This run uses the ASAP7 PDK with modified .lib files. The gates' delay, capacitance and power values were changed, so the results differ from those of the original ASAP7. The other PDK files (.lef, .gds, wire RC) are unchanged.

### src/rtl/contador_pkg.sv
// Shared constants and helpers for the hex counter / digit scan slice.
// Holds the nibble width and the active-low one-hot digit encoding.
package contador_pkg;

  localparam int DIG_W = 4;

  // Active-low one-hot, masked to n digits.
  function automatic logic [31:0] onehot_low(
    input int unsigned idx,
    input int unsigned n
  );
    logic [31:0] m;
    m = (n >= 32) ? '1 : ((32'd1 << n) - 32'd1);
    return ~(32'd1 << idx) & m;
  endfunction

endpackage

### src/rtl/divisor_tick.sv
// Modulo-DIV counter with enable and synchronous restart.
// Emits a one-cycle terminal pulse when enabled at DIV-1.
module divisor_tick #(
  parameter int DIV = 2
) (
  input  logic clk,
  input  logic rst_n,
  input  logic en,
  input  logic restart,
  output logic pulse
);

  localparam int W = $clog2(DIV) + 1;
  localparam logic [W-1:0] LAST = W'(DIV - 1);

  logic [W-1:0] cnt;

  assign pulse = en && (cnt == LAST);

  always_ff @(posedge clk or negedge rst_n) begin
    if (!rst_n) begin
      cnt <= '0;
    end else if (restart || pulse) begin
      cnt <= '0;
    end else if (en) begin
      cnt <= cnt + W'(1);
    end
  end

endmodule

### src/rtl/contador_hex_mux.sv
// Prescaled hex up/down counter with time-multiplexed digit scan.
// Feeds one nibble per cycle to a 7-segment decoder plus its anode.
module contador_hex_mux
  import contador_pkg::*;
#(
  parameter int NDIG     = 4,
  parameter int PRESC    = 50_000_000,
  parameter int SCAN_DIV = 50_000
) (
  input  logic                  clk,
  input  logic                  rst_n,
  input  logic                  en,
  input  logic                  up_dn,
  input  logic                  load,
  input  logic [DIG_W*NDIG-1:0] load_val,
  input  logic                  clr,
  output logic [DIG_W*NDIG-1:0] count,
  output logic                  tick,
  output logic                  wrap,
  output logic [DIG_W-1:0]      bin,
  output logic [NDIG-1:0]       an
);

  localparam int CW = DIG_W * NDIG;
  localparam int IW = $clog2(NDIG) + 1;
  localparam logic [IW-1:0] ILAST = IW'(NDIG - 1);

  logic          step;
  logic          scan_adv;
  logic [IW-1:0] idx;
  logic [IW-1:0] idx_nxt;

  divisor_tick #(
    .DIV(PRESC)
  ) u_presc (
    .clk     (clk),
    .rst_n   (rst_n),
    .en      (en),
    .restart (clr | load),
    .pulse   (step)
  );

  divisor_tick #(
    .DIV(SCAN_DIV)
  ) u_scan (
    .clk     (clk),
    .rst_n   (rst_n),
    .en      (1'b1),
    .restart (1'b0),
    .pulse   (scan_adv)
  );

  always_ff @(posedge clk or negedge rst_n) begin
    if (!rst_n) begin
      count <= '0;
      tick  <= 1'b0;
      wrap  <= 1'b0;
    end else begin
      tick <= 1'b0;
      wrap <= 1'b0;
      if (clr) begin
        count <= '0;
      end else if (load) begin
        count <= load_val;
      end else if (step) begin
        tick <= 1'b1;
        if (up_dn) begin
          count <= count + CW'(1);
          wrap  <= (count == '1);
        end else begin
          count <= count - CW'(1);
          wrap  <= (count == '0);
        end
      end
    end
  end

  assign idx_nxt = (idx == ILAST) ? '0 : idx + IW'(1);

  // an is loaded with idx so both change on the same edge.
  always_ff @(posedge clk or negedge rst_n) begin
    if (!rst_n) begin
      idx <= '0;
      an  <= NDIG'(onehot_low(32'd0, NDIG));
    end else if (scan_adv) begin
      idx <= idx_nxt;
      an  <= NDIG'(onehot_low(32'(idx_nxt), NDIG));
    end
  end

  always_comb begin
    bin = '0;
    for (int i = 0; i < NDIG; i++) begin
      if (idx == IW'(i)) begin
        bin = count[i*DIG_W +: DIG_W];
      end
    end
  end

endmodule

### config.mk
export PLATFORM = asap7
export DESIGN_NAME = contador_hex_mux
export DESIGN_NICKNAME = d
export VERILOG_FILES = /design/src/rtl/contador_pkg.sv /design/src/rtl/divisor_tick.sv /design/src/rtl/contador_hex_mux.sv
export SDC_FILE = /design/constraint.sdc
export NUM_CORES = 1
export LEC_CHECK = 0
export BUFFER_PORTS_ARGS = -buffer_cell BUFx4_ASAP7_75t_R
export CELL_PAD_IN_SITES_DETAIL_PLACEMENT = 1
export CELL_PAD_IN_SITES_GLOBAL_PLACEMENT = 2
export CORE_MARGIN = 1
export CORE_UTILIZATION = 41
export CORNER = TC
export CTS_BUF_LIST = BUFx16f_ASAP7_75t_R
export CTS_CLUSTER_SIZE = 14
export DETAILED_ROUTE_END_ITERATION = 10
export GPL_TIMING_DRIVEN = 0
export PLACE_DENSITY = 0.82
export REMOVE_ABC_BUFFERS = 1
export SYNTH_ARGS = -nofsm -noshare
export SYNTH_HDL_FRONTEND = slang
export SYNTH_SLANG_ARGS = --single-unit
export TC_NLDM_LIB_FILES = /design/modified/asap7sc7p5t_AO_RVT_TT_nldm_211120.lib /design/modified/asap7sc7p5t_INVBUF_RVT_TT_nldm_220122.lib /design/modified/asap7sc7p5t_OA_RVT_TT_nldm_211120.lib /design/modified/asap7sc7p5t_SIMPLE_RVT_TT_nldm_211120.lib /design/modified/asap7sc7p5t_SEQ_RVT_TT_nldm_220123.lib
### constraint.sdc
# times in ps, capacitances in fF
create_clock -name clk -period 820 [get_ports clk]
set_input_delay 41 -clock clk [delete_from_list [all_inputs] [get_ports clk]]
set_output_delay 41 -clock clk [all_outputs]
set_load 0.5 [all_outputs]
### asap7_excerpts/config.mk
# Some lines of asap7/config.mk
# The design's config.mk overrides what is set with ?=.
export DONT_USE_CELLS          = *x1p*_ASAP7* *xp*_ASAP7*
export DONT_USE_CELLS          += SDF* ICG*
export IO_PLACER_H             ?= M4
export IO_PLACER_V             ?= M5
export MIN_ROUTING_LAYER       ?= M2
export MIN_CLK_ROUTING_LAYER   ?= M4
export MAX_ROUTING_LAYER       ?= M7
### asap7_excerpts/tech.lef
# Some lines of asap7/lef/asap7_tech_1x_201209.lef
LAYER M1
  TYPE ROUTING ;
  DIRECTION VERTICAL ;
  PITCH 0.036 ;
  WIDTH 0.018 ;
END M1
LAYER M2
  TYPE ROUTING ;
  DIRECTION HORIZONTAL ;
  WIDTH 0.018 ;
  PITCH 0.045 0.036 ;
END M2
LAYER M3
  TYPE ROUTING ;
  DIRECTION VERTICAL ;
  PITCH 0.036 ;
  WIDTH 0.018 ;
END M3
LAYER M4
  TYPE ROUTING ;
  DIRECTION HORIZONTAL ;
  PITCH 0.048 ;
  WIDTH 0.024 ;
END M4
LAYER M5
  TYPE ROUTING ;
  DIRECTION VERTICAL ;
  PITCH 0.048 ;
  WIDTH 0.024 ;
END M5
LAYER M6
  TYPE ROUTING ;
  DIRECTION HORIZONTAL ;
  PITCH 0.064 ;
  WIDTH 0.032 ;
END M6
LAYER M7
  TYPE ROUTING ;
  DIRECTION VERTICAL ;
  PITCH 0.064 ;
  WIDTH 0.032 ;
  TYPE ROUTING ;
  DIRECTION VERTICAL ;
END M7
# Some lines of asap7/lef/asap7sc7p5t_28_R_1x_220121a.lef
SITE asap7sc7p5t
  CLASS CORE ;
  SIZE 0.054 BY 0.270 ;
END asap7sc7p5t
### asap7_excerpts/setRC.tcl
# Some lines of asap7/setRC.tcl
# kohm/um and fF/um, for estimates until the routed wires are extracted.
set_layer_rc -layer M2 -resistance 4.62311E-02 -capacitance 1.84542E-01
set_layer_rc -layer M3 -resistance 3.63251E-02 -capacitance 1.53955E-01
set_layer_rc -layer M4 -resistance 2.03083E-02 -capacitance 1.89434E-01
set_layer_rc -layer M5 -resistance 1.93005E-02 -capacitance 1.71593E-01
set_layer_rc -layer M6 -resistance 1.18619E-02 -capacitance 1.76146E-01
set_layer_rc -layer M7 -resistance 1.25311E-02 -capacitance 1.47030E-01
set_wire_rc -signal -resistance 3.23151E-02 -capacitance 1.73323E-01
set_wire_rc -clock -resistance 5.13971E-02 -capacitance 1.44549E-01
### asap7_excerpts/modified/cells.lib
/* modified .lib: these are not the original PDK's values */
/* An excerpt, not the whole library; the values are the modified ones that the flow read. It holds,
   for a selection of cell families, the type with the most instances after synthesis of run 1. Some
   cells of the worst setup path after synthesis of run 1 are included. Some of that path's arcs
   have their delay table, with only the index points near the path's slews and loads. Of an arc's
   conditions, only those that set its delay on the path are kept. The other tables are samples, cut
   to their first index points. Units and nominal conditions, the same in each file, are given once.
   Everything else is left out. */
/* /design/modified/asap7sc7p5t_AO_RVT_TT_nldm_211120.lib (modified) */
library (asap7sc7p5t_AO_RVT_TT_nldm_211120) {
  delay_model : table_lookup;
  capacitive_load_unit (1,ff);
  leakage_power_unit : "1pW";
  time_unit : "1ps";
  voltage_unit : "1V";
  nom_voltage : 0.7;
  lu_table_template (delay_template_7x7_x1) {
    variable_1 : input_net_transition;
    variable_2 : total_output_net_capacitance;
  }
  cell (AO21x1_ASAP7_75t_R) {
    area : 0.08748;
    leakage_power () {
      value : 163.8;
    }
    pin (Y) {
      direction : output;
      function : "(A1 * A2) + (B)";
      timing () {
        related_pin : "A1";
        timing_sense : positive_unate;
        timing_type : combinational;
        cell_rise (delay_template_7x7_x1) {
          index_1 ("5, 10");
          index_2 ("0.72, 1.44");
          values ( \
            "21.5405, 25.7683", \
            "22.9718, 27.1976" \
          );
        }
      }
    }
    pin (A1) {
      direction : input;
      capacitance : 0.617188;
    }
    pin (A2) {
      direction : input;
      capacitance : 0.632722;
    }
    pin (B) {
      direction : input;
      capacitance : 0.633518;
    }
  }
}
/* /design/modified/asap7sc7p5t_INVBUF_RVT_TT_nldm_220122.lib (modified) */
library (asap7sc7p5t_INVBUF_RVT_TT_nldm_211120) {
  lu_table_template (delay_template_7x7_x1) {
    variable_1 : input_net_transition;
    variable_2 : total_output_net_capacitance;
  }
  power_lut_template (power_template_7x7_x1) {
    variable_1 : input_transition_time;
    variable_2 : total_output_net_capacitance;
  }
  cell (BUFx2_ASAP7_75t_R) {
    area : 0.0729;
    leakage_power () {
      value : 212.825;
    }
    pin (Y) {
      direction : output;
      function : "A";
      timing () {
        related_pin : "A";
        timing_sense : positive_unate;
        timing_type : combinational;
        cell_rise (delay_template_7x7_x1) {
          index_1 ("5, 10, 20");
          index_2 ("1.44, 2.88");
          values ( \
            "18.1674, 21.7244", \
            "20.0745, 23.5567", \
            "23.5402, 27.0459" \
          );
        }
      }
      internal_power () {
        related_pin : "A";
        rise_power (power_template_7x7_x1) {
          index_1 ("5, 10");
          index_2 ("1.44, 2.88, 5.76");
          values ( \
            "0.220717, 0.231272, 0.240803", \
            "0.216088, 0.225767, 0.23656" \
          );
        }
      }
    }
    pin (A) {
      direction : input;
      capacitance : 0.470166;
    }
  }
  cell (INVx1_ASAP7_75t_R) {
    area : 0.04374;
    leakage_power () {
      value : 97.2017;
    }
    pin (Y) {
      direction : output;
      function : "!A";
      timing () {
        related_pin : "A";
        timing_sense : negative_unate;
        timing_type : combinational;
        cell_rise (delay_template_7x7_x1) {
          index_1 ("5, 10, 20");
          index_2 ("0.72, 1.44");
          values ( \
            "7.59787, 10.8254", \
            "9.5693, 12.7775", \
            "12.7525, 16.7955" \
          );
        }
      }
    }
    pin (A) {
      direction : input;
      capacitance : 0.830704;
    }
  }
}
/* /design/modified/asap7sc7p5t_OA_RVT_TT_nldm_211120.lib (modified) */
library (asap7sc7p5t_OA_RVT_TT_nldm_211120) {
  lu_table_template (delay_template_7x7_x1) {
    variable_1 : input_net_transition;
    variable_2 : total_output_net_capacitance;
  }
  cell (OA211x2_ASAP7_75t_R) {
    area : 0.11664;
    leakage_power () {
      value : 385.024;
    }
    pin (Y) {
      direction : output;
      function : "(A1 * B * C) + (A2 * B * C)";
      timing () {
        related_pin : "A1";
        timing_sense : positive_unate;
        timing_type : combinational;
        cell_rise (delay_template_7x7_x1) {
          index_1 ("5, 10, 20");
          index_2 ("1.44, 2.88, 5.76");
          values ( \
            "34.1245, 39.5552, 48.6224", \
            "35.9522, 41.3897, 50.4461", \
            "39.9669, 45.3848, 54.4145" \
          );
        }
      }
    }
    pin (A1) {
      direction : input;
      capacitance : 0.473449;
    }
    pin (A2) {
      direction : input;
      capacitance : 0.501401;
    }
    pin (B) {
      direction : input;
      capacitance : 0.381998;
    }
    pin (C) {
      direction : input;
      capacitance : 0.39232;
    }
  }
}
/* /design/modified/asap7sc7p5t_SIMPLE_RVT_TT_nldm_211120.lib (modified) */
library (asap7sc7p5t_SIMPLE_RVT_TT_nldm_211120) {
  lu_table_template (delay_template_7x7_x1) {
    variable_1 : input_net_transition;
    variable_2 : total_output_net_capacitance;
  }
  power_lut_template (power_template_7x7_x1) {
    variable_1 : input_transition_time;
    variable_2 : total_output_net_capacitance;
  }
  cell (AND3x1_ASAP7_75t_R) {
    area : 0.08748;
    leakage_power () {
      value : 138.041;
    }
    pin (Y) {
      direction : output;
      function : "(A * B * C)";
      timing () {
        related_pin : "A";
        timing_sense : positive_unate;
        timing_type : combinational;
        cell_rise (delay_template_7x7_x1) {
          index_1 ("5, 10, 20");
          index_2 ("0.72, 1.44");
          values ( \
            "31.9787, 37.501", \
            "33.8705, 39.4619", \
            "38.055, 43.4857" \
          );
        }
      }
    }
    pin (A) {
      direction : input;
      capacitance : 0.766682;
    }
    pin (B) {
      direction : input;
      capacitance : 0.71892;
    }
    pin (C) {
      direction : input;
      capacitance : 0.717977;
    }
  }
  cell (FAx1_ASAP7_75t_R) {
    area : 0.20412;
    leakage_power () {
      value : 432.866;
    }
    pin (CON) {
      direction : output;
      function : "(!A * !B) + (!A * !CI) + (!B * !CI)";
      timing () {
        related_pin : "A";
        timing_sense : negative_unate;
        timing_type : combinational;
        cell_rise (delay_template_7x7_x1) {
          index_1 ("5, 10");
          index_2 ("0.72, 1.44");
          values ( \
            "26.8124, 34.6777", \
            "29.0458, 36.9862" \
          );
        }
      }
    }
    pin (SN) {
      direction : output;
      function : "(A * B * !CI) + (A * !B * CI) + (!A * B * CI) + (!A * !B * !CI)";
    }
    pin (A) {
      direction : input;
      capacitance : 1.6808;
    }
    pin (B) {
      direction : input;
      capacitance : 1.83697;
    }
    pin (CI) {
      direction : input;
      capacitance : 1.3749;
    }
  }
  cell (NAND2x1_ASAP7_75t_R) {
    area : 0.08748;
    leakage_power () {
      value : 194.332;
    }
    pin (Y) {
      direction : output;
      function : "(!A) + (!B)";
      timing () {
        related_pin : "A";
        timing_sense : negative_unate;
        timing_type : combinational;
        cell_rise (delay_template_7x7_x1) {
          index_1 ("5, 10, 20");
          index_2 ("0.72, 1.44, 2.88");
          values ( \
            "19.1976, 24.6814, 35.3772", \
            "22.3711, 28.0349, 38.695", \
            "29.1388, 34.6958, 45.488" \
          );
        }
      }
    }
    pin (A) {
      direction : input;
      capacitance : 1.22783;
    }
    pin (B) {
      direction : input;
      capacitance : 1.22801;
    }
  }
  cell (NOR2x1_ASAP7_75t_R) {
    area : 0.08748;
    leakage_power () {
      value : 200.233;
    }
    pin (Y) {
      direction : output;
      function : "(!A * !B)";
      timing () {
        related_pin : "A";
        timing_sense : negative_unate;
        timing_type : combinational;
        cell_rise (delay_template_7x7_x1) {
          index_1 ("5, 10");
          index_2 ("0.72, 1.44, 2.88");
          values ( \
            "18.2324, 23.7441, 34.602", \
            "21.1862, 26.7414, 37.6558" \
          );
        }
      }
    }
    pin (A) {
      direction : input;
      capacitance : 0.901224;
    }
    pin (B) {
      direction : input;
      capacitance : 0.915462;
    }
  }
  cell (OR2x2_ASAP7_75t_R) {
    area : 0.08748;
    pin (Y) {
      direction : output;
      function : "(A) + (B)";
      timing () {
        related_pin : "B";
        timing_sense : positive_unate;
        timing_type : combinational;
        cell_fall (delay_template_7x7_x1) {
          index_1 ("10, 20, 40, 80");
          index_2 ("2.88, 5.76, 11.52");
          values ( \
            "38.5315, 46.5037, 60.5599", \
            "43.0445, 51.0234, 65.0874", \
            "51.4387, 59.4581, 73.556", \
            "63.4004, 71.6731, 86.0451" \
          );
        }
      }
    }
    pin (A) {
      direction : input;
      capacitance : 0.602993;
    }
    pin (B) {
      direction : input;
      capacitance : 0.619709;
    }
  }
  cell (OR3x1_ASAP7_75t_R) {
    area : 0.08748;
    leakage_power () {
      value : 229.185;
    }
    pin (Y) {
      direction : output;
      function : "(A) + (B) + (C)";
      timing () {
        related_pin : "C";
        timing_sense : positive_unate;
        timing_type : combinational;
        cell_fall (delay_template_7x7_x1) {
          index_1 ("20, 40, 80, 160");
          index_2 ("0.72, 1.44, 2.88, 5.76, 11.52");
          values ( \
            "43.6275, 48.656, 56.9519, 71.3663, 98.1554", \
            "48.7906, 53.8686, 62.2219, 76.5957, 103.44", \
            "56.1834, 61.4772, 70.1205, 84.7441, 111.74", \
            "67.1259, 72.7857, 81.9064, 97.0705, 124.35" \
          );
        }
      }
    }
    pin (A) {
      direction : input;
      capacitance : 0.703896;
    }
    pin (B) {
      direction : input;
      capacitance : 0.658144;
    }
    pin (C) {
      direction : input;
      capacitance : 0.658484;
    }
  }
  cell (OR4x1_ASAP7_75t_R) {
    area : 0.10206;
    pin (Y) {
      direction : output;
      function : "(A) + (B) + (C) + (D)";
      timing () {
        related_pin : "D";
        timing_sense : positive_unate;
        timing_type : combinational;
        cell_fall (delay_template_7x7_x1) {
          index_1 ("40, 80, 160");
          index_2 ("1.44, 2.88, 5.76");
          values ( \
            "65.8398, 75.0291, 90.4877", \
            "72.8735, 82.4272, 98.1385", \
            "82.9304, 92.8458, 109.022" \
          );
        }
      }
    }
    pin (A) {
      direction : input;
      capacitance : 0.709448;
    }
    pin (B) {
      direction : input;
      capacitance : 0.656707;
    }
    pin (C) {
      direction : input;
      capacitance : 0.651855;
    }
    pin (D) {
      direction : input;
      capacitance : 0.675006;
    }
  }
  cell (OR5x1_ASAP7_75t_R) {
    area : 0.11664;
    pin (Y) {
      direction : output;
      function : "(A) + (B) + (C) + (D) + (E)";
      timing () {
        related_pin : "E";
        timing_sense : positive_unate;
        timing_type : combinational;
        cell_fall (delay_template_7x7_x1) {
          index_1 ("20, 40, 80");
          index_2 ("0.72, 1.44, 2.88");
          values ( \
            "67.7807, 74.1173, 84.3091", \
            "72.3036, 78.6593, 88.8367", \
            "79.0896, 85.563, 95.8825" \
          );
        }
      }
    }
    pin (A) {
      direction : input;
      capacitance : 0.614827;
    }
    pin (B) {
      direction : input;
      capacitance : 0.558904;
    }
    pin (C) {
      direction : input;
      capacitance : 0.556927;
    }
    pin (D) {
      direction : input;
      capacitance : 0.557677;
    }
    pin (E) {
      direction : input;
      capacitance : 0.602073;
    }
  }
  cell (TIEHIx1_ASAP7_75t_R) {
    area : 0.04374;
    leakage_power () {
      value : 1.42047;
    }
    pin (H) {
      direction : output;
      function : "1";
    }
  }
  cell (XNOR2x2_ASAP7_75t_R) {
    area : 0.16038;
    leakage_power () {
      value : 558.227;
    }
    pin (Y) {
      direction : output;
      function : "(A * B) + (!A * !B)";
      internal_power () {
        related_pin : "B";
        when : "!A";
        rise_power (power_template_7x7_x1) {
          index_1 ("5, 10, 20");
          index_2 ("1.44, 2.88, 5.76");
          values ( \
            "0.886341, 0.900527, 0.914468", \
            "0.879175, 0.892773, 0.906204", \
            "0.868623, 0.882221, 0.896415" \
          );
        }
      }
    }
    pin (A) {
      direction : input;
      capacitance : 1.27418;
    }
    pin (B) {
      direction : input;
      capacitance : 1.23186;
    }
  }
  cell (XOR2x2_ASAP7_75t_R) {
    area : 0.16038;
    pin (Y) {
      direction : output;
      function : "(A * !B) + (!A * B)";
      timing () {
        related_pin : "B";
        timing_sense : negative_unate;
        timing_type : combinational;
        when : "A";
        cell_rise (delay_template_7x7_x1) {
          index_1 ("10, 20, 40");
          index_2 ("1.44, 2.88");
          values ( \
            "52.7833, 58.6209", \
            "58.1187, 63.9554", \
            "67.1682, 73.1063" \
          );
        }
      }
    }
    pin (A) {
      direction : input;
      capacitance : 1.2063;
    }
    pin (B) {
      direction : input;
      capacitance : 1.27336;
    }
  }
}
/* /design/modified/asap7sc7p5t_SEQ_RVT_TT_nldm_220123.lib (modified) */
library (asap7sc7p5t_SEQ_RVT_TT_nldm_220123) {
  lu_table_template (delay_template_7x7) {
    variable_1 : input_net_transition;
    variable_2 : total_output_net_capacitance;
  }
  power_lut_template (passive_power_template_7x1) {
    variable_1 : input_transition_time;
  }
  cell (DFFASRHQNx1_ASAP7_75t_R) {
    area : 0.37908;
    leakage_power () {
      value : 634.821;
    }
    pin (QN) {
      direction : output;
      function : "IQN";
      timing () {
        related_pin : "CLK";
        timing_sense : non_unate;
        timing_type : rising_edge;
        cell_fall (delay_template_7x7) {
          index_1 ("5, 10");
          index_2 ("2.88, 5.76");
          values ( \
            "121.661, 145.968", \
            "124.791, 149.098" \
          );
        }
      }
    }
    pin (CLK) {
      direction : input;
      capacitance : 0.499931;
      internal_power () {
        when : "(!D * !RESETN * !SETN * !QN)";
        rise_power (passive_power_template_7x1) {
          index_1 ("5, 10");
          values ( \
            "0.283035, 0.279954" \
          );
        }
      }
    }
    pin (D) {
      direction : input;
      capacitance : 0.606613;
    }
    pin (RESETN) {
      direction : input;
      capacitance : 0.798973;
    }
    pin (SETN) {
      direction : input;
      capacitance : 1.16581;
    }
    ff (IQN,IQNN) {
      clear : "!SETN";
      clocked_on : "CLK";
      next_state : "!D";
      preset : "!RESETN";
    }
  }
}
The following results are with the modified .lib, not the original.
## Word-level counts from Yosys, hierarchy flattened

Index checks and enable logic that the tools add are counted.

| operators by class | value |
|---|---|
| add/sub/neg operators | 5 |
| equality and inequality tests | 6 |
| shift operators | 1 |
| multiplexer cells | 19 |
| bitwise gates (word level) | 2 |
| reductions and logical operators | 6 |

Operators by type and width:

| kind | count |
|---|---|
| two-way mux 16 bit | 4 |
| two-way mux 27 bit | 2 |
| adder 27 x 1 -> 27 bit, second input constant | 1 |
| equality test 27 x 26 -> 1 bit, second input constant | 1 |
| adder 17 x 1 -> 17 bit, second input constant | 1 |
| equality test 17 x 16 -> 1 bit, second input constant | 1 |
| two-way mux 17 bit | 1 |
| adder 16 x 1 -> 16 bit, second input constant | 1 |
| equality test 16 bit, second input constant | 1 |
| logical NOT 16 bit | 1 |
| two-way mux 4 bit | 4 |
| subtractor 16 x 1 -> 16 bit, second input constant | 1 |
| two-way mux 1 bit | 7 |
| equality test 3 x 2 -> 1 bit, second input constant | 2 |
| inverter 4 bit | 1 |
| << shifter 1 x 3 -> 4 bit, first input constant | 1 |
| adder 3 x 1 -> 3 bit, second input constant | 1 |
| equality test 3 x 1 -> 1 bit, second input constant | 1 |
| logical NOT 3 bit | 1 |
| two-way mux 3 bit | 1 |
| nonzero test 3 bit | 1 |
| nonzero test 2 bit | 1 |
| logical AND 1 bit | 1 |
| logical OR 1 bit | 1 |
| bitwise OR 1 bit | 1 |

| word-level totals | value |
|---|---|
| flip-flop bits (word level) | 69 |
| bits of input ports | 22 |
| output and inout port bits | 26 |
| logic and storage cells | 46 |

## Longest topological paths before layout

Gate-level depths: netlist of run 1.

| depth | value |
|---|---|
| depth in word-level cells | 5 |
| mapped depth | 9 |
| depth with buffers taken out | 8 |

## By module

From an unflattened synthesis of run 1, not the netlist that was laid out.

| unflattened totals | value |
|---|---|
| cells, all modules | 597 |
| area total of the unflattened synthesis | 80.307 µm² |

By module, submodules not included:

| module | times used | cells each | area an instance (µm²) |
|---|---|---|---|
| contador_hex_mux | 1 | 294 | 36.231 |
| divisor_tick at u_presc | 1 | 195 | 28.825 |
| divisor_tick at u_scan | 1 | 108 | 15.251 |

## Worst setup path after synthesis of run 1

OpenSTA, ideal clock, no wires.

| timing | value |
|---|---|
| path type | reg-to-reg |
| start | reg u_scan.cnt[0] |
| end | reg u_scan.cnt[16] |
| setup time | 44.2 ps |
| data arrival time | 597.5 ps |
| slack | 178.3 ps |
| stages on the path, launching flop included | 8 |
| path buffers | 0 |
| clock period less this slack | 641.7 ps |
| cells stage by stage | DFFASRHQNx1 > OR4x1 > OR5x1 > OR3x1 > OR4x1 > OR2x2 > OR3x1 > XOR2x2 |

| between the ends | value |
|---|---|
| longest elaborated chain between the ends | 2 |

Ends and longest elaborated chain:

| element | line | source |
|---|---|---|
| start, declared | divisor_tick.sv:16 | `logic [W-1:0] cnt;` |
| start signal, assigned | divisor_tick.sv:26 | `cnt <= cnt + W'(1);` |
| adder 17 x 1 -> 17 bit / equality test 17 x 16 -> 1 bit (equally long branches) | divisor_tick.sv:26, divisor_tick.sv:18 |  |
| two-way mux 17 bit * | divisor_tick.sv:23 | `end else if (restart \|\| pulse) begin` |

Mark *: on every way between the ends. The rest lies on a longest branch, timed or not.
A chain may end at the register's enable or synchronous reset.

## Worst setup path in the final report of run 1

| timing | value |
|---|---|
| start | reg u_presc.cnt[0] |
| end | reg count[10] |

| between the ends | value |
|---|---|
| longest elaborated chain between the ends | 3 |

Ends and longest elaborated chain:

| element | line | source |
|---|---|---|
| start, declared | divisor_tick.sv:16 |  |
| start signal, assigned | divisor_tick.sv:26 |  |
| equality test 27 x 26 -> 1 bit | divisor_tick.sv:18 | `assign pulse = en && (cnt == LAST);` |
| logical AND 1 bit | divisor_tick.sv:18 |  |
| nonzero test 3 bit (no source line) | - |  |
| end signal, assigned | contador_hex_mux.sv:64 | `count <= load_val;` |
| end signal, assigned | contador_hex_mux.sv:68 | `count <= count + CW'(1);` |
| end signal, assigned | contador_hex_mux.sv:71 | `count <= count - CW'(1);` |
| end, declared | contador_hex_mux.sv:17 | `output logic [DIG_W*NDIG-1:0] count,` |

Every way passes these cells.

## The excerpt's cells in the synthesized netlist of run 1

Cells by type:

| library cell | count | area of all instances (µm²) |
|---|---|---|
| DFFASRHQNx1 | 69 | 26.157 |
| BUFx2 | 48 | 3.499 |
| INVx1 | 48 | 2.100 |
| AND3x1 | 37 | 3.237 |
| OR3x1 | 35 | 3.062 |
| NAND2x1 | 27 | 2.362 |
| XNOR2x2 | 25 | 4.010 |
| XOR2x2 | 19 | 3.047 |
| OR4x1 | 18 | 1.837 |
| OA211x2 | 17 | 1.983 |
| AO21x1 | 17 | 1.487 |
| OR2x2 | 17 | 1.487 |
| OR5x1 | 14 | 1.633 |
| NOR2x1 | 14 | 1.225 |
| FAx1 | 1 | 0.204 |
| TIEHIx1 | 1 | 0.044 |
| other types (13) | 108 | 12.189 |
| all cells | 515 | 69.561 |

## Cell delays on the worst setup path before layout of run 1

OpenSTA, ideal clock, no wires.

| start of the path | value |
|---|---|
| path type | reg-to-reg |
| launch clock arrival | 0.0 ps |

Arcs:

| library cell | arc | edge in and out | input transition (ps) | fanout | load (fF) | arc delay (ps) |
|---|---|---|---|---|---|---|
| DFFASRHQNx1 | CLK to QN | rise to fall | 0.0 | 5 | 4.12 | 129.0 |
| OR4x1 | D to Y | fall to fall | 83.4 | 4 | 3.15 | 84.4 |
| OR5x1 | E to Y | fall to fall | 44.2 | 3 | 2.68 | 88.1 |
| OR3x1 | C to Y | fall to fall | 43.7 | 5 | 4.29 | 70.0 |
| OR4x1 | D to Y | fall to fall | 50.6 | 2 | 1.88 | 70.6 |
| OR2x2 | B to Y | fall to fall | 32.9 | 4 | 3.34 | 49.7 |
| OR3x1 | C to Y | fall to fall | 26.3 | 1 | 1.26 | 49.0 |
| XOR2x2 | B to Y | fall to rise | 24.1 | 1 | 0.61 | 56.6 |

| at the end point | value |
|---|---|
| data arrival time | 597.5 ps |
| data required time | 775.8 ps |
| slack | 178.3 ps |

The following results are with the modified .lib, not the original.
==> impl_metrics.toml, run 1 <==
[run_status]
status = "finished clean"

[global_route]
grtUsageTotal_pct = 8.62
grt_first_pass_wirelength_um = 2490
grt_max_degree = 70
globalRouteOverflowTotal = 0
grt_pass1_vias = 4851

[floorplan]
die-area_um2 = 226
start_util_pct = 42.3
dieWidth_um = 15.0
fp.dieH_um = 15.0
design.portCount = 48
rows = 47
core_area_um2 = 164

[logic_synthesis]
ys_warn_count = 1
netlist_area_um2 = 69.6
avgSynthCellArea_um2 = 0.135
yosysSeqAreaShare_pct = 37.6
synth_cells = 515
synth_top_area_share_pct = 37.6
synth_area_leader_cell = "DFFASRHQNx1"
yosysUniqueCellTypes = 29
yosys_register_bits = 69
synth_area_leaders = "DFFASRHQNx1 38%, XNOR2x2 5.8%, BUFx2 5.0%"

[routing]
drt_wl_total_um = 1560
drt-pass1-iter-count = 4
drt-wirelength-per-cell_um = 2.26
drtIter0Drc = 157
postRouteAntennaNets = 0
wl_m3_um = 780
dr_wl_m4_um = 96
wl_m2_um = 643
vias_per_cell = 7.38
drc = 0
routed-via-count = 5116

[place]
io_buffers = 47
hpwl_um = 1140
placed_area_um2 = 76.6
place_ws_ps = 145
gp_congestion = 0.563

[cts]
tritoncts = "built"
cts-root-buf = "BUFx16f"
h-tree-depth = 3
worstSkewPairLatency_ps = 49
cts_resized = 0
cts_buffers = 9
path_clk_slew_ps = 12
clock_path_buffers = 2
clock-sinks = 69

[sta]
max_freq_mhz = 1490
clock_skew_ps = 3.61
final_max_slew_viol_count = 0
fin_setup_tns_ps = 0
setup-violations-final = 0
slew_headroom_pct = 14.7
worst_slew_pin_slew_ps = 273
rsz0062_at_grt = "false"
fin_crit_ps = 673
layout_setup_ws_ps = 147
finalCritPeriodShare_pct = 82.0
final-hold-violation-count = 0

[power_and_ir_drop]
p_leak_nw = 117
p_comb_share_pct = 17.9
p_sw_share_pct = 27.0
seqPwrFrac_pct = 25.4
ir_drop_v = 0.00120
switching_power_mw = 0.0745
power.density_nw_per_um2 = 3450
clockPowerShare_pct = 56.7
internal_power_mw = 0.202

[cells_and_area]
regArea_um2 = 26.2
layout_common_cells = "69 x DFFASRHQNx1, 69 x TIEHIx1, 49 x INVx1"
fill_cells = 1086
multiInputGateArea_um2 = 37.8
drive_above_1_share_pct = 32.2
nets = 617
insertedDiodeCount = 0
syn2layout_area_growth_pct = 15.4
stdcell_area_um2 = 80.2

[critical_path]
cp.arrival_ps = 711
start_kind = "flop"
cp.required_ps = 858
cp-end-kind = "flop"
crit_type = "flop to flop"
critPathMaxFanout = 9

[run]
maxCapViolCount = 0

[min_path]
hp-class = "input pin to asynchronous set/reset pin"
-- stage by stage --
stage	instances	hold WS (ps)	utilization (%)	total power, mW
global placement	676	56.5	46.6	0.120
floorplan	535	-7.27	-	0.105
finish	693	0.266	48.8	0.276
detailed placement	676	53.0	46.6	0.121
CTS	693	7.77	48.8	0.278
global route	693	8.86	48.8	0.284
-- path summary, 6_finish.rpt --
kind / from / to / slack (ps) / cells past startpoint
max in group asynchronous: rst_n / an[2]$_DFFE_PN1P_ / 664 / 2
worst min register to register: an[0]$_DFFE_PN0P_ / an[0]$_DFFE_PN0P_ / 106 / 1
worst max-delay path: u_presc.cnt[0]$_DFFE_PN0P_ / count[10]$_DFFE_PN0P_ / 147 / 7
worst max register to register: u_presc.cnt[0]$_DFFE_PN0P_ / count[10]$_DFFE_PN0P_ / 147 / 7
min in group clk: clr / count[3]$_DFFE_PN0P_ / 10 / 2
worst min-delay path: rst_n / u_scan.cnt[12]$_DFF_PN0_ / 0.3 / 2
-- power by group through the flow --
stage / clock (mW) / sequential (mW) / combinational [mW]
finish: 0.157 / 0.0702 / 0.0494
detailed placement: 0 / 0.0713 / 0.0493
CTS: 0.158 / 0.0701 / 0.0495
global placement: 0 / 0.0713 / 0.0489
global route: 0.162 / 0.0704 / 0.0516
floorplan: 0 / 0.0700 / 0.0354
-- metal layers --
metal,share of wire (%),GRT usage [%],vias up
M7,0,0,-
M6,0,0,0
M5,2.8,2.59,0
M4,6.1,1.84,47
M3,50,17.5,249
M2,41,20.1,2938
M1,-,-,1882
-- sequential cells by signal, indices dropped and copies added (netlist names) --
| name | count |
|---|---|
| an | 4 |
| count | 16 |
| idx | 3 |
| tick | 1 |
| u_presc.cnt | 27 |
| u_scan.cnt | 17 |
| wrap | 1 |
-- layout make-up --
type	count	area share (%)
flip-flops and latches	69	32.6
clock inverters	6	0.491
well taps	94	3.42
clock buffers	10	4.00
repair buffers	48	6.07
tie cells	69	3.76
inverters	48	2.62
multi-input cells	349	47.1
-- cell usage after synthesis --
cell type    instances
NOR2x1              14
INVx1               48
OR5x1               14
XNOR2x2             25
DFFASRHQNx1         69
AND2x2              32
XOR2x2              19
NAND2x1             27
AO32x1               3
AO211x2              2
AO221x1              2
FAx1                 1
OA211x2             17
TIEHIx1              1
AND4x1              15
OA21x2              13
AO21x1              17
AND5x1               8
OR4x1               18
AO22x1               6
NOR3x1               2
BUFx2               48
OAI21x1             12
OR2x2               17
OR3x1               35
AND3x1              37
AOI21x1              5
AOI211x1             3
AO222x2              5
-- worst max-delay path: stages, from the launching register on --
cell and delay, ps:
DFFASRHQNx1 134, OR4x1 84, OR3x1 69, NOR2x1 95
AND2x2 75, NOR2x1 85, AO222x2 83, AND2x2 33
-- kinds of logic after synthesis --
kind of cell | count (synthesis) | synth area share [%]
buf+inv | 96 | 8.05
fa+ha+maj | 1 | 0.293
flops | 69 | 37.6
xor+xnor | 44 | 10.1
simple gates | 219 | 29.4
compound gates | 85 | 14.5
other cells | 1 | 0.0629
-- timing repair --
item / 4_1_cts / 5_1_grt
setup buffers: 0 / 0
hold buffers: 1 / 0
hold endpoints to repair: 4 / 0
No activity file was read; power rests on OpenSTA's default activity.
==> inputs of run 2 (changes only) <==
==> constraint.sdc (replaced) <==
# times in ps, capacitances in fF
create_clock -name clk -period 645 [get_ports clk]
set_input_delay 32.25 -clock clk [delete_from_list [all_inputs] [get_ports clk]]
set_output_delay 32.25 -clock clk [all_outputs]
set_load 0.5 [all_outputs]
The following results are with the modified .lib, not the original.
==> impl_metrics.toml, run 2 (synthesized netlist as in run 1, its figures left out) <==
[run_status]
status = "finished, violations left"
violations = "hold timing"

[min_path]
hp-class = "input pin to asynchronous set/reset pin"

[cells_and_area]
nets = 629
largest-register = "u_presc.cnt"
largestRegisters = "u_presc.cnt: 27 flops, u_scan.cnt: 17 flops, count: 16 flops"
insertedDiodeCount = 0
syn2layout_area_growth_pct = 17.0
layout_common_cells = "69 x DFFASRHQNx1, 69 x TIEHIx1, 49 x INVx1"
largest_register_ffs = 27
fill_cells = 1090
drive_above_1_share_pct = 34.0

[power_and_ir_drop]
power.density_nw_per_um2 = 4330
p_comb_share_pct = 18.3
switching_power_mw = 0.0949
p_sw_share_pct = 27.0
ir_drop_v = 0.00151
seqPwrFrac_pct = 25.1
clockPowerShare_pct = 56.6
p_leak_nw = 121
p_total_mw = 0.352
internal_power_mw = 0.257

[sta]
final_max_slew_viol_count = 0
final-hold-violation-count = 3
fin_crit_ps = 632
clock_skew_ps = 3.60
whs_ps = -6.53
layout_setup_ws_ps = 12.7
max_freq_mhz = 1580
setup-violations-final = 0
worst_slew_pin_slew_ps = 272
finalCritPeriodShare_pct = 98.0
slew_headroom_pct = 14.9
rsz0062_at_grt = "false"
fin_setup_tns_ps = 0

[global_route]
globalRouteOverflowTotal = 0
grt_pass1_vias = 4884
grtUsageTotal_pct = 8.68
grt_first_pass_wirelength_um = 2510
grt_max_degree = 70

[routing]
drt-pass1-iter-count = 4
wl_m2_um = 643
dr_wl_m4_um = 95
vias_per_cell = 7.32
routed-via-count = 5164
drtIter0Drc = 168
postRouteAntennaNets = 0
drt_wl_total_um = 1570
wl_m3_um = 788
drt-wirelength-per-cell_um = 2.23
drc = 0

[floorplan]
core_area_um2 = 164
dieWidth_um = 15.0
rows = 47
die-area_um2 = 226
start_util_pct = 42.3
design.portCount = 48
fp.dieH_um = 15.0

[critical_path]
cp.required_ps = 660
reg2reg_to = "u_presc.cnt[25]$_DFFE_PN0P_"
r2r-start = "u_presc.cnt[15]$_DFFE_PN0P_"
crit_type = "flop to flop"
critPathMaxFanout = 7
cp.arrival_ps = 647
reg2reg_depth = 7
worstSetupStartpoint = "u_presc.cnt[15]$_DFFE_PN0P_"
cp-end-kind = "flop"
start_kind = "flop"
r2r_slack_ps = 13

[place]
io_buffers = 47
hpwl_um = 1140
gp_congestion = 0.563
place_ws_ps = -29.9

[cts]
worstSkewPairLatency_ps = 49
cts_buffers = 9
cts-root-buf = "BUFx16f"
clock-sinks = 69
clock_path_buffers = 2
path_clk_slew_ps = 12
h-tree-depth = 3
tritoncts = "built"

[run]
maxCapViolCount = 0
[run 2: changes by cell type in the layout (fill, tap and decap cells not counted), sizes merged]
cell / previous run / this run
BUF: 58 / 70
[run 2: power groups by stage]
stage | clock, mW | sequential, mW | combinational (mW)
after global placement | 0 | 0.0906 | 0.0621
after CTS | 0.201 | 0.0882 | 0.0645
after detailed placement | 0 | 0.0906 | 0.0627
after global routing | 0.206 | 0.0886 | 0.0672
final | 0.199 | 0.0883 | 0.0645
after floorplan | 0 | 0.0890 | 0.0450
[run 2: how the worst max path moves through the flow]
stage,endpoint,slack (ps),cells past startpoint
CTS,u_scan.cnt[16]$_DFF_PN0_,3,7
global placement,count[12]$_DFFE_PN0P_,-23,8
global route,u_presc.cnt[25]$_DFFE_PN0P_,0.8,7
finish,u_presc.cnt[25]$_DFFE_PN0P_,13,7
floorplan,u_scan.cnt[16]$_DFF_PN0_,3,7
detailed placement,u_scan.cnt[16]$_DFF_PN0_,-30,7
[run 2: layer usage]
| layer | global-route usage [%] | vias up | share of wire, % |
|---|---|---|---|
| M5 | 2.59 | 0 | 2.7 |
| M4 | 1.90 | 45 | 6.0 |
| M3 | 17.7 | 253 | 50 |
| M2 | 20.1 | 2960 | 41 |
| M1 | - | 1906 | - |
| M7 | 0 | - | 0 |
| M6 | 0 | 0 | 0 |
[run 2: per-stage QoR]
stage,utilization (%),cell area [um^2],std cells
final,49.5,81.4,705
after global routing,49.5,81.4,705
after CTS,49.2,80.9,700
after detailed placement,46.6,76.6,676
after global placement,46.6,76.6,676
after floorplan,-,69.0,535
[run 2: layout make-up]
class	count	area [um^2]	area share, %
Tie cell	69	3.02	3.71
Timing Repair Buffer	60	5.90	7.25
Tap cell	94	2.74	3.37
Clock inverter	6	0.394	0.484
Inverter	48	2.10	2.58
Clock buffer	10	3.21	3.94
Sequential cell	69	26.2	32.1
Multi-Input combinational cell	349	37.9	46.5
[run 2: timing repair]
item	CTS	global route
pin swaps	2	1
hold endpoints to repair	67	0
endpoints found under the setup margin	11	6
hold buffers	2	0
setup buffers	6	5
cloned	0	0
resized for setup	2	1
[run 2: worst max-delay path: stages (launching register included)]
cell and delay, ps:
DFFASRHQNx1 154, OR3x1 78, OR2x2 49, OR5x1 80, OR3x1 73, OR3x1 71, XNOR2x2 59, AND2x2 31
==> inputs of run 3 (changes only) <==
--- a/config.mk
+++ b/config.mk
@@ -9,13 +9,13 @@
 export CELL_PAD_IN_SITES_DETAIL_PLACEMENT = 1
 export CELL_PAD_IN_SITES_GLOBAL_PLACEMENT = 2
 export CORE_MARGIN = 1
-export CORE_UTILIZATION = 41
+export CORE_UTILIZATION = 44
 export CORNER = TC
 export CTS_BUF_LIST = BUFx16f_ASAP7_75t_R
 export CTS_CLUSTER_SIZE = 14
 export DETAILED_ROUTE_END_ITERATION = 10
 export GPL_TIMING_DRIVEN = 0
-export PLACE_DENSITY = 0.82
+export PLACE_DENSITY = 0.87
 export REMOVE_ABC_BUFFERS = 1
 export SYNTH_ARGS = -nofsm -noshare
 export SYNTH_HDL_FRONTEND = slang
==> constraint.sdc (replaced) <==
# times in ps, capacitances in fF
create_clock -name clk -period 770 [get_ports clk]
set_input_delay 38.5 -clock clk [delete_from_list [all_inputs] [get_ports clk]]
set_output_delay 38.5 -clock clk [all_outputs]
set_load 0.5 [all_outputs]
The following results are with the modified .lib, not the original.
==> impl_metrics.toml, run 3 (synthesized netlist as in run 1, its figures left out) <==
[cells_and_area]
stdcell_area_um2 = 80.4
insertedDiodeCount = 0
finish.utilization_pct = 51.7
largest_register_ffs = 27
syn2layout_area_growth_pct = 15.6
nets = 617
largest-register = "u_presc.cnt"
fin_cells = 691
largestRegisters = "u_presc.cnt: 27 flops, u_scan.cnt: 17 flops, count: 16 flops"
layout_common_cells = "69 x DFFASRHQNx1, 69 x TIEHIx1, 49 x INVx1"
drive_above_1_share_pct = 32.2
fill_cells = 1048

[place]
hpwl_um = 1070
gp_congestion = 0.576
placedCellCount = 674
placed_area_um2 = 76.5
io_buffers = 47

[cts]
cts_buffers = 9
clock-sinks = 69
h-tree-depth = 3
clock_path_buffers = 2
path_clk_slew_ps = 12
cts_setup_buffers = 0
worstSkewPairLatency_ps = 50
tritoncts = "built"
cts-root-buf = "BUFx16f"

[power_and_ir_drop]
ir_drop_v = 0.00133
p_total_mw = 0.305
power.density_nw_per_um2 = 3790
p_leak_nw = 118

[global_route]
grt_max_degree = 70
grt_pass1_vias = 4706
grtUsageTotal_pct = 8.92
grt_first_pass_wirelength_um = 2420
globalRouteOverflowTotal = 0

[sta]
slew_headroom_pct = 17.0
final_max_slew_viol_count = 0
max_freq_mhz = 1490
worst_slew_pin_slew_ps = 266
final-hold-violation-count = 0
setup-violations-final = 0
finalCritPeriodShare_pct = 86.9
fin_setup_tns_ps = 0
clock_skew_ps = 3.82
rsz0062_at_grt = "false"
fin_crit_ps = 669

[critical_path]
crit_family = "simple AND/OR/NAND/NOR gates"
cp_slowest_cell = "DFFASRHQNx1"
crit_type = "flop to flop"
worstSetupStartpoint = "u_presc.cnt[0]$_DFFE_PN0P_"
path_buf_inv = 0
cp.required_ps = 810
slowest_delay_ps = 135
start_kind = "flop"
critPathMaxFanout = 9
r2r_slack_ps = 101
reg2reg_to = "count[5]$_DFFE_PN0P_"
cp-end-kind = "flop"
cp.arrival_ps = 709
reg2reg_depth = 7
crit_chain = "OR4x1 > OR3x1 > NOR2x1 > AND2x2 > NOR2x1 > AO222x2 > AND2x2"
r2r-start = "u_presc.cnt[0]$_DFFE_PN0P_"

[routing]
drtIter0Drc = 178
drt-wirelength-per-cell_um = 2.18
drt-pass1-iter-count = 4
vias_per_cell = 7.38
routed-via-count = 5098
drc = 0
postRouteAntennaNets = 0
drt_wl_total_um = 1510

[floorplan]
die-area_um2 = 212
rows = 46
design.portCount = 48
core_area_um2 = 156
dieWidth_um = 14.6
start_util_pct = 44.7
fp.dieH_um = 14.6

[run_status]
status = "finished clean"

[min_path]
hp-class = "input pin to asynchronous set/reset pin"

[run]
maxCapViolCount = 0
## run 3: cell types whose count changed in the layout (fill, tap and decap cells not counted), sizes merged
cell	previous run	this run
INV	54	53
BUF	70	59
## run 3: report_power, final
group	leakage, nW	total, mW	internal (mW)	switching, mW
Combinational	86.4	0.0526	0.0315	0.0211
Sequential	22.3	0.0747	0.0682	0.00646
Clock	9.36	0.178	0.126	0.0518
Total	118	0.305	0.226	0.0794
## run 3: worst register-to-register path: cells and delay by family (launching register included)
family / cells / stage delay, ps
simple gates: 6 / 438
compound gates: 1 / 86
flops: 1 / 135
## run 3: layer usage
metal  part of all wire [%]  vias up  global-route usage, %  routed length [um]
M1                        -     1882                      -                   -
M5                      2.8        0                   2.61                  42
M4                      7.6       43                   1.93                 115
M3                       48      265                   17.5                 727
M7                        0        -                      0                   0
M6                        0        0                      0                   0
M2                       41     2908                   21.6                 621
## run 3: cell type report
class	count	area, um^2	share of cell area [%]
Tap cell	92	2.68	3.34
Inverter	48	2.10	2.61
Clock inverter	5	0.321	0.399
Tie cell	69	3.02	3.75
Multi-Input combinational cell	349	37.8	46.9
Clock buffer	11	3.53	4.39
Timing Repair Buffer	48	4.87	6.05
Sequential cell	69	26.2	32.5
## run 3: worst max path at each step
stage	end	depth (start not counted)
2_1_floorplan	u_scan.cnt[16]$_DFF_PN0_	7
3_3_place_gp	u_scan.cnt[16]$_DFF_PN0_	7
3_5_place_dp	u_scan.cnt[16]$_DFF_PN0_	7
4_1_cts	u_scan.cnt[16]$_DFF_PN0_	7
5_1_grt	count[8]$_DFFE_PN0P_	7
6_report	count[5]$_DFFE_PN0P_	7
## run 3: repair_timing
item | CTS | global route
hold buffers | 1 | 0
gates resized for setup | 0 | 0
hold endpoints to repair | 15 | 0
## run 3: metrics by stage
stage	setup slack [ps]	hold slack, ps
3_5_place_dp	96.5	51.3
4_1_cts	101	4.35
2_1_floorplan	128	-9.77
5_1_grt	83.4	5.42
3_3_place_gp	104	51.1
6_report	101	2.12
